<file path="src/rtl/consumidor_buffer.sv">
// Consumer at the read end of the suspect-address buffer: queries each flagged cluster
// for the head entry, clears answered bits and retires the head as empty or suspect.
module consumidor_buffer #(
    parameter int NUM_CLUSTERS  = 8,
    parameter int TAM_ENDERECO  = 64,
    parameter int TAM_HASH_DOIS = 8,
    parameter int TIMEOUT       = 255,
    localparam int IDX_W = (NUM_CLUSTERS > 1) ? $clog2(NUM_CLUSTERS) : 1,
    localparam int WD_W  = (TIMEOUT > 0) ? $clog2(TIMEOUT + 1) : 1
) (
    input  logic                     clk,
    input  logic                     reset,
    input  logic                     saida_valida,
    input  logic [NUM_CLUSTERS-1:0]  bitmap_atual,
    input  logic [TAM_ENDERECO-1:0]  endereco_atual,
    input  logic [TAM_HASH_DOIS-1:0] hash_atual,
    output logic [NUM_CLUSTERS-1:0]  bitmap_atualizado,
    output logic                     zero,
    output logic                     suspeito,
    output logic                     consulta_valida,
    output logic [IDX_W-1:0]         consulta_cluster,
    output logic [TAM_ENDERECO-1:0]  consulta_endereco,
    output logic [TAM_HASH_DOIS-1:0] consulta_hash,
    input  logic                     consulta_pronta,
    input  logic                     resposta_valida,
    input  logic                     resposta_presente,
    output logic                     alarme_valido,
    output logic [TAM_ENDERECO-1:0]  alarme_endereco,
    output logic [15:0]              contador_suspeitos,
    output logic                     erro_timeout
);

    typedef enum logic [1:0] {OCIOSO, CONSULTA, ESPERA, RETIRA} estado_t;

    estado_t                  estado_q, estado_d;
    logic                     zero_q, zero_d;
    logic                     suspeito_q, suspeito_d;
    logic                     consulta_valida_q, consulta_valida_d;
    logic [IDX_W-1:0]         cluster_q, cluster_d;
    logic [TAM_ENDERECO-1:0]  endereco_q, endereco_d;
    logic [TAM_HASH_DOIS-1:0] hash_q, hash_d;
    logic                     alarme_valido_q, alarme_valido_d;
    logic [TAM_ENDERECO-1:0]  alarme_endereco_q, alarme_endereco_d;
    logic [15:0]              contador_q, contador_d;
    logic                     erro_timeout_q, erro_timeout_d;
    logic [WD_W-1:0]          watchdog_q, watchdog_d;
    logic                     limpa_bit;

    function automatic logic [IDX_W-1:0] menor_bit(input logic [NUM_CLUSTERS-1:0] b);
        menor_bit = '0;
        for (int i = NUM_CLUSTERS - 1; i >= 0; i--) begin
            if (b[i]) menor_bit = IDX_W'(i);
        end
    endfunction

    function automatic logic [15:0] incr_sat(input logic [15:0] v);
        incr_sat = (v == 16'hFFFF) ? v : v + 16'd1;
    endfunction

    always_comb begin
        estado_d          = estado_q;
        zero_d            = 1'b0;
        suspeito_d        = 1'b0;
        consulta_valida_d = consulta_valida_q;
        cluster_d         = cluster_q;
        endereco_d        = endereco_q;
        hash_d            = hash_q;
        alarme_valido_d   = 1'b0;
        alarme_endereco_d = alarme_endereco_q;
        contador_d        = contador_q;
        erro_timeout_d    = 1'b0;
        watchdog_d        = watchdog_q;
        limpa_bit         = 1'b0;
        case (estado_q)
            OCIOSO: begin
                if (saida_valida) begin
                    if (bitmap_atual == '0) begin
                        zero_d   = 1'b1;
                        estado_d = RETIRA;
                    end else begin
                        cluster_d         = menor_bit(bitmap_atual);
                        endereco_d        = endereco_atual;
                        hash_d            = hash_atual;
                        consulta_valida_d = 1'b1;
                        estado_d          = CONSULTA;
                    end
                end
            end
            CONSULTA: begin
                if (!saida_valida) begin
                    consulta_valida_d = 1'b0;
                    estado_d          = OCIOSO;
                end else if (consulta_pronta) begin
                    consulta_valida_d = 1'b0;
                    watchdog_d        = WD_W'(TIMEOUT);
                    estado_d          = ESPERA;
                end
            end
            ESPERA: begin
                if (watchdog_q != '0) watchdog_d = watchdog_q - WD_W'(1);
                if (resposta_valida) begin
                    estado_d = OCIOSO;
                    if (saida_valida && resposta_presente) begin
                        suspeito_d        = 1'b1;
                        alarme_valido_d   = 1'b1;
                        alarme_endereco_d = endereco_q;
                        contador_d        = incr_sat(contador_q);
                        estado_d          = RETIRA;
                    end else begin
                        limpa_bit = saida_valida;
                    end
                end else if (watchdog_q <= WD_W'(1)) begin
                    // Abandoned query is treated as an absent answer.
                    erro_timeout_d = 1'b1;
                    limpa_bit      = saida_valida;
                    estado_d       = OCIOSO;
                end
            end
            RETIRA: estado_d = OCIOSO;
            default: estado_d = OCIOSO;
        endcase
    end

    always_ff @(posedge clk or negedge reset) begin
        if (!reset) begin
            estado_q          <= OCIOSO;
            zero_q            <= 1'b0;
            suspeito_q        <= 1'b0;
            consulta_valida_q <= 1'b0;
            cluster_q         <= '0;
            endereco_q        <= '0;
            hash_q            <= '0;
            alarme_valido_q   <= 1'b0;
            alarme_endereco_q <= '0;
            contador_q        <= '0;
            erro_timeout_q    <= 1'b0;
            watchdog_q        <= '0;
        end else begin
            estado_q          <= estado_d;
            zero_q            <= zero_d;
            suspeito_q        <= suspeito_d;
            consulta_valida_q <= consulta_valida_d;
            cluster_q         <= cluster_d;
            endereco_q        <= endereco_d;
            hash_q            <= hash_d;
            alarme_valido_q   <= alarme_valido_d;
            alarme_endereco_q <= alarme_endereco_d;
            contador_q        <= contador_d;
            erro_timeout_q    <= erro_timeout_d;
            watchdog_q        <= watchdog_d;
        end
    end

    // The buffer writes the head back every cycle, so this stays a live pass-through.
    assign bitmap_atualizado  = limpa_bit ? (bitmap_atual & ~(NUM_CLUSTERS'(1) << cluster_q))
                                          : bitmap_atual;
    assign zero               = zero_q;
    assign suspeito           = suspeito_q;
    assign consulta_valida    = consulta_valida_q;
    assign consulta_cluster   = cluster_q;
    assign consulta_endereco  = endereco_q;
    assign consulta_hash      = hash_q;
    assign alarme_valido      = alarme_valido_q;
    assign alarme_endereco    = alarme_endereco_q;
    assign contador_suspeitos = contador_q;
    assign erro_timeout       = erro_timeout_q;

endmodule

</file>
<file path="config.mk">
export PLATFORM = asap7
export DESIGN_NAME = consumidor_buffer
export DESIGN_NICKNAME = d
export VERILOG_FILES = /design/src/rtl/consumidor_buffer.sv
export SDC_FILE = /design/constraint.sdc
export NUM_CORES = 1
export LEC_CHECK = 0
export BUFFER_PORTS_ARGS = -buffer_cell BUFx2_ASAP7_75t_R
export CORE_ASPECT_RATIO = 0.7
export CORE_UTILIZATION = 25
export CORNER = WC
export DETAILED_ROUTE_END_ITERATION = 6
export GPL_ROUTABILITY_DRIVEN = 0
export GPL_TIMING_DRIVEN = 0
export SLEW_MARGIN = 20
export SYNTH_ARGS = -nofsm -noshare
export SYNTH_HDL_FRONTEND = slang
export SYNTH_SLANG_ARGS = --single-unit
</file>
<file path="constraint.sdc">
# times in ps, capacitances in fF
create_clock -name clk -period 505 [get_ports clk]
set_input_delay 25.25 -clock clk [delete_from_list [all_inputs] [get_ports clk]]
set_output_delay 25.25 -clock clk [all_outputs]
set_load 0.5 [all_outputs]
</file>
**Word level (Yosys, flattened, before mapping)**

Index checks and enable logic that the tools add are counted.

- Register bits: 169
- Word-level logic and storage cells: 81

- Add/subtract/negate cells: 2
- $lt $le $gt $ge: 1
- Equality and inequality tests: 11
- Shift-type cells: 1
- Multiplexer cells: 39
- Bitwise operators: 4
- Reductions and logical operators: 12

Operator list:

| operator | number |
|---|---|
| $mux 8 | 4 |
| $mux 3 | 8 |
| $mux 1 | 17 |
| $add 16x1->16 const B | 1 |
| $eq 16x16->1 const B | 1 |
| $pmux 8 s2 | 1 |
| $mux 2 | 7 |
| $reduce_and 4->1 | 3 |
| $ne 2x2->1 const B | 5 |
| $reduce_and 3->1 | 3 |
| $and 8x8->8 | 1 |
| $le 8x1->1 const B | 1 |
| $logic_not 8->1 | 1 |
| $not 8->8 | 1 |
| $pmux 2 s4 | 1 |
| $reduce_bool 8->1 | 1 |
| $shl 1x3->8 const A | 1 |
| $sub 8x1->8 const B | 1 |
| $ne 3x3->1 const B | 2 |
| $eq 2x2->1 const B | 2 |
| $reduce_bool 2->1 | 2 |
| $eq 2x1->1 const B | 1 |
| $logic_not 2->1 | 1 |
| $not 1->1 | 2 |
| other kinds (2) | 2 |

**Logic depth before layout (Yosys ltp)**

Gate-level depths: netlist (run 1).

- Depth in word-level cells: 8
- Depth in mapped cells: 8

**Worst setup path before layout (run 1)**

OpenSTA, ideal clock, no wires.

- Path type: register to register
- Start point: register contador_q[0], in the netlist contador_suspeitos[0]
- End point: register contador_q[15], in the netlist contador_suspeitos[15]
- Setup time: 38.0 ps
- Arrival time: 414.9 ps
- Setup slack: 52.0 ps
- Stages on the path, launching flop included: 6
- Buffers on the path: 0
- Clock period less this slack: 453.0 ps
- Cells stage by stage: DFFASRHQNx1 -> OR4x1 -> OR3x1 -> OR4x2 -> OR4x2 -> NAND2x2

- Cells in the longest elaborated chain, start to end: 3
- Elaborated cells between the ends (all ways): 4

Ends and longest elaborated chain:

| element | line | source |
|---|---|---|
| start, declared | 44 | `logic [15:0] contador_q, contador_d;` |
| start signal, assigned | 148 | `contador_q <= contador_d;` |
| branches (longest 3 deep; another with $add 16x1->16) | -- |  |

Parallel ways; which one is timed is not known.
A chain may end at the register's enable or synchronous reset.

**Worst setup path after layout (run 1)**

- Start point: register watchdog_q[4]
- End point: output bitmap_atualizado[0]

- Cells in the longest elaborated chain, start to end: 5

Ends and longest elaborated chain:

| element | line | source |
|---|---|---|
| start, declared | 46 | `logic [WD_W-1:0] watchdog_q, watchdog_d;` |
| start signal, assigned | 150 | `watchdog_q <= watchdog_d;` |
| $le 8x1->1 | 112 | `end else if (watchdog_q <= WD_W'(1)) begin` |
| $mux 1 | 112 |  |
| $mux 1 | 101 | `if (resposta_valida) begin` |
| $mux 1 | 74 | `case (estado_q)` |
| $mux 8 | 155 | `assign bitmap_atualizado = limpa_bit ? (bitmap_atual & ~(NUM_CLUSTERS'(1) << cluster_q))` |
| end, declared | 17 | `output logic [NUM_CLUSTERS-1:0] bitmap_atualizado,` |

No other way between the ends.

==> metrics, run 1 <==
Pwr Density=8980 nW/µm²; Clock Latency Late Sink=116 ps; Main synth FF type=DFFASRHQNx1; max_slew headroom=61.7%; Peak Freq=2050 MHz; routed wire length=3250 µm; Logic pwr share=38.9%; PortBufs=253; DRT iter0 DRCs=200; Reg2Reg Depth=5; HP Class=primary input to flip-flop; top cell type's share of synthesized area=56.6%; Syn Inst Count=783; worst endpoint required time=480 ps; Synth warnings=1; final hold violation count=0; area leader, netlist=DFFASRHQNx1; CTS max path bufs=2; CP bufs+invs=1; number of cells on the critical path=6; slowest stage delay, CP=89 ps; core area=445 µm²; fin area=166 µm²; total global-route track usage=7.27%; LEAKAGE=1660 nW; placed cell area=145 µm²; per-cell routed wire length=2.06 µm; Syn Area/Cell=0.145 µm²; Die Ht=19.8 µm; Sum Neg Setup Slack=0 ps; crit path capture type=output pin; Worst Skew=9.14 ps; Synth cell types=28; root buffer cell=BUFx8; post-route ant nets=0; most frequent cell after synthesis=INVx1; largest net degree at the start of global routing=55; CP dominant cell by count=OA21x2; clock transition at the registers of the reported paths=21 ps; outcome=complete, no violations; worst path arrival time=461 ps; Worst R2R Setup Slack=21 ps; Critical Setup Path Class=flip-flop to output pin; antenna cells=0; DRC=0; Area growth syn-to-layout=46.5%; min-delay src=bitmap_atual[2]; Seq/Total Area, Yosys=56.6%; slowest CP cell=DFFASRHQNx1; dominant cells by area after synthesis=DFFASRHQNx1 57%, OA21x2 7.1%, INVx1 6.6%; H-tree Lvls=4; power share of the clock group=23.7%; Internal=0.00102 W; Sw Share=31.7%; Final nets=1489; first-pass GRT wire length=4850 µm; CTS tree=done; share of synthesized flip-flops with an asynchronous set or reset=100%; Tcrit/Tclk final=96.4%; Sequential Power Share=37.3%; Max Slew Vio Count=0; crit-path max FO=4; CP Launch Type=flip-flop; IO Pins=254; top cells by count, synth=171 x INVx1, 169 x DFFASRHQNx1, 79 x OA21x2; Starting Density=25.4%; Tightest Pin Transition=122 ps; full die area=544 µm²; vias in the first global route=8838; Vias=9443; P_sw=0.000473 W; Max Cap Viol=0; crit path from=watchdog_q[4]; CP top delay family=simple AND/OR/NAND/NOR gates; ratio of cells with drive above 1 in the final layout=44.6%; Die Span X=27.4 µm; routed vias/inst=5.98; synthesized cell area=113 µm²; # rows=65; Sink Count=169; #FFs+latches synth=169; worst vdd ir=0.00250 V; Worst Hold Depth=5; TritonCTS buffer count=17; CP cell instances=AND4x2, NAND2x2, OA21x2, OR3x1, OA21x2, BUFx2; detailed placement HPWL=2380 µm; DR pass1 iterations=3; fin crit period=487 ps; total grt overflow=0; hold slack=7.01 ps; Setup-failing EPs final=0; RR Startpoint=contador_suspeitos[0]
-- stage by stage --
stage / setup slack [ps] / power [W] / cells / utilization, %
3_3_place_gp: -85.5 / 0.00112 / 1367 / 32.3
5_1_grt: -0.323 / 0.00155 / 1579 / 37.3
6_report: 18.4 / 0.00149 / 1579 / 37.3
3_5_place_dp: 29.5 / 0.00112 / 1370 / 32.6
4_1_cts: 7.36 / 0.00150 / 1575 / 37.1
2_1_floorplan: 52.0 / 0.000905 / 951 / -
-- kinds of logic (layout without fill, tap and decap cells) --
group	after synthesis	after routing	share of synthesized area, %
simple gates	209	209	16.6
compound gates	173	173	14.8
other cells	1	169	0.0386
buf+inv	215	680	9.69
flops	169	169	56.6
xor+xnor	16	16	2.30
-- sequential cells by signal, summed over array words and instances (netlist names) --
name and count:
erro_timeout 1, alarme_valido 1, estado_q 2, consulta_endereco 64, consulta_cluster 3, contador_suspeitos 16
alarme_endereco 64, consulta_valida 1, watchdog_q 8, consulta_hash 8, zero 1
-- cells in the final DEF, fill, tap and decap left out, drive strengths merged, types with 9 or more instances in the layout --
| master | count |
|---|---|
| INV | 182 |
| TIEHI | 169 |
| OR2 | 9 |
| AO21 | 78 |
| AND3 | 78 |
| OR4 | 13 |
| XNOR2 | 16 |
| BUF | 496 |
| NAND2 | 75 |
| DFFASRHQN | 169 |
| OA21 | 79 |
| OR3 | 11 |
-- area by class of cell --
type / count / area, µm²
repair buffers: 433 / 32.9
well taps: 163 / 4.75
inverters: 172 / 7.55
tie cells: 169 / 7.39
fillers: 2153 / 279
clock buffers: 20 / 5.89
clock inverters: 12 / 1.69
flip-flops and latches: 169 / 64.1
multi-input cells: 398 / 38.3
plain buffers: 43 / 3.47
-- worst min-delay path, stage by stage --
cell    delay, ps
BUFx2          25
INVx1          12
AO21x1         29
AO22x1         29
BUFx2          27
-- power by group through the flow --
stage                     clock network [W]  logic [W]  registers, W
after global placement                    0   0.000556      0.000565
after floorplan                           0   0.000350      0.000555
after CTS                          0.000360   0.000587      0.000557
final                              0.000354   0.000580      0.000557
after global routing               0.000371   0.000619      0.000564
after detailed placement                  0   0.000562      0.000563
-- routing by layer --
| metal | track usage (%) | vias up | wire length, µm |
|---|---|---|---|
| M7 | 0 | - | 0 |
| M6 | 0 | 0 | 0 |
| M5 | 2.30 | 0 | 180 |
| M4 | 2.83 | 181 | 289 |
| M3 | 14.1 | 599 | 1520 |
| M2 | 16.4 | 5142 | 1260 |
| M1 | - | 3521 | - |
-- worst paths after layout --
kind,to
setup / recovery,bitmap_atualizado[0]
hold / removal,consulta_cluster[0]
setup reg to reg,contador_suspeitos[15]
hold reg to reg,contador_suspeitos[15]
max in group asynchronous,alarme_endereco[40]
min in group asynchronous,contador_suspeitos[13]
-- timing repair --
item / in CTS / in global routing
setup endpoints to repair: 8 / 9
setup buffers: 6 / 1
resized for setup: 2 / 2
hold endpoints to repair: 214 / 1
hold buffers: 167 / 1
pin swaps: 4 / 7
Note: power is estimated with default switching activity, not from simulation.
==> inputs of run 2 (changes only) <==
- PLACE_DENSITY: unset -> 0.49
==> metrics, run 2 (same netlist as run 1, synthesis figures left out) <==
outcome=complete, no violations; Pwr Density=9000 nW/µm² (+0.20%); H-tree Lvls=4 (unchanged); Sw Share=30.9% (-0.75 points); Peak Freq=2050 MHz (-0.22%); first-pass GRT wire length=4860 µm (+0.27%); Worst R2R Setup Slack=22 ps (about the same); Sink Count=169 (unchanged); CTS tree=done; HP Class=primary input to flip-flop; ratio of cells with drive above 1 in the final layout=44.4% (-0.16 points); worst endpoint required time=480 ps (about the same); final hold violation count=0 (unchanged); final core occ=37.1% (-0.19 points); full die area=544 µm² (unchanged); total grt overflow=0 (unchanged); Worst Skew=10.3 ps (+1.17 ps); most common cell after layout, fill and taps aside=BUFx2; fill cell count=2273 (+5.6%); Internal=0.00103 W (+0.79%); TritonCTS buffer count=17 (unchanged); commonest cells after routing, fill and taps aside=461 x BUFx2, 171 x INVx1, 169 x DFFASRHQNx1, 169 x TIEHIx1, 79 x OA21x2; Sequential Power Share=37.4% (about the same); Logic pwr share=38.8% (about the same); Sum Neg Setup Slack=0 ps (unchanged); PortBufs=253 (unchanged); crit path capture type=output pin; Area growth syn-to-layout=45.8%; power share of the clock group=23.7% (about the same); unrepaired setup endpoints after global routing=false; crit-path max FO=4 (unchanged); Max Cap Viol=0 (unchanged); post-route ant nets=0 (unchanged); largest net degree at the start of global routing=53 (-3.6%); root buffer cell=BUFx8; Vias=9312 (-1.4%); per-cell routed wire length=2.07 µm (+0.35%); hold slack=4.91 ps (-2.10 ps); Tcrit/Tclk final=96.6% (+0.21 points); Tightest Pin Transition=197 ps (+74.7 ps); routed vias/inst=5.91 (-1.1%); Starting Density=25.4% (unchanged); CP Launch Type=flip-flop; CTS max path bufs=2 (unchanged); Critical Setup Path Class=flip-flop to output pin; clock transition at the registers of the reported paths=19 ps (-2 ps); Die Span X=27.4 µm (unchanged); LEAKAGE=1650 nW (-0.60%); IO Pins=254 (unchanged); P_sw=0.000460 W (-2.7%); DRC=0 (unchanged); Setup-failing EPs final=0 (unchanged); worst vdd ir=0.00238 V (-4.8%); DR pass1 iterations=4 (+1); Final nets=1485 (-0.27%); fin crit period=488 ps (+1.06 ps); antenna cells=0 (unchanged); Max Slew Vio Count=0 (unchanged); DRT iter0 DRCs=199 (-0.50%); Die Ht=19.8 µm (unchanged); core area=445 µm² (unchanged); max_slew headroom=38.4% (-23 points); # rows=65 (unchanged); routed wire length=3250 µm (about the same); worst path arrival time=462 ps (about the same); total global-route track usage=7.24% (-0.022 points); detailed placement HPWL=2350 µm (-1.3%); Clock Latency Late Sink=116 ps (about the same); vias in the first global route=8800 (-0.43%)
## run 2: cell types whose count changed in the layout (fill, tap and decap cells not counted), sizes merged
cell,before,now
BUF,496,497
CKINVDC,2,0
INV,182,179
## run 2: what timing repair did
| action | in CTS | in global routing |
|---|---|---|
| hold endpoints to repair | 202 | 2 |
| pin swaps | 3 | 3 |
| hold buffers | 164 | 2 |
| setup buffers | 7 | 0 |
| resized for setup | 2 | 3 |
| setup endpoints to repair | 8 | 8 |
## run 2: final timing paths
check	end	startpoint	depth (start not counted)
setup / recovery	bitmap_atualizado[2]	watchdog_q[6]	6
hold / removal	consulta_valida	consulta_pronta	5
setup reg to reg	contador_suspeitos[15]	contador_suspeitos[0]	5
hold reg to reg	contador_suspeitos[15]	contador_suspeitos[15]	1
max in group asynchronous	alarme_endereco[44]	reset	6
min in group asynchronous	alarme_endereco[12]	reset	4
## run 2: power by group through the flow
| stage | clock network, W | logic [W] | registers (W) |
|---|---|---|---|
| global placement | 0 | 0.000559 | 0.000565 |
| finish | 0.000353 | 0.000577 | 0.000556 |
| detailed placement | 0 | 0.000562 | 0.000563 |
| floorplan | 0 | 0.000350 | 0.000555 |
| CTS | 0.000360 | 0.000586 | 0.000557 |
| global route | 0.000370 | 0.000616 | 0.000564 |
## run 2: cell type report
| class | count | area [µm²] | area share (%) |
|---|---|---|---|
| flip-flops and latches | 169 | 64.1 | 38.8 |
| multi-input cells | 398 | 38.3 | 23.2 |
| repair buffers | 429 | 32.5 | 19.7 |
| inverters | 172 | 7.55 | 4.57 |
| tie cells | 169 | 7.39 | 4.48 |
| clock buffers | 25 | 6.46 | 3.91 |
| well taps | 163 | 4.75 | 2.88 |
| plain buffers | 43 | 3.47 | 2.10 |
| clock inverters | 7 | 0.685 | 0.415 |
## run 2: per-stage QoR
step                      cell area, µm²  cells  worst slack [ps]  power [W]
final                                165   1575              17.3    0.00149
after global routing                 165   1575            0.0639    0.00155
after CTS                            165   1573              9.11    0.00150
after detailed placement             145   1370              23.1    0.00112
after global placement               144   1367             -94.5    0.00112
after floorplan                      121    951              52.0   0.000905
## run 2: worst max-delay path, stage by stage (launching register included)
cell,delay [ps]
DFFASRHQNx1,89
AND4x2,64
NAND2x2,16
OA21x2,39
OR3x1,61
OA21x2,45
BUFx2,29
## run 2: per-layer routing
layer,vias to the layer above,wire length [µm],GRT usage [%]
M1,3513,-,-
M2,5121,1390,17.3
M3,505,1460,13.5
M4,173,255,2.69
M5,0,154,2.16
M6,0,0,0
M7,-,0,0
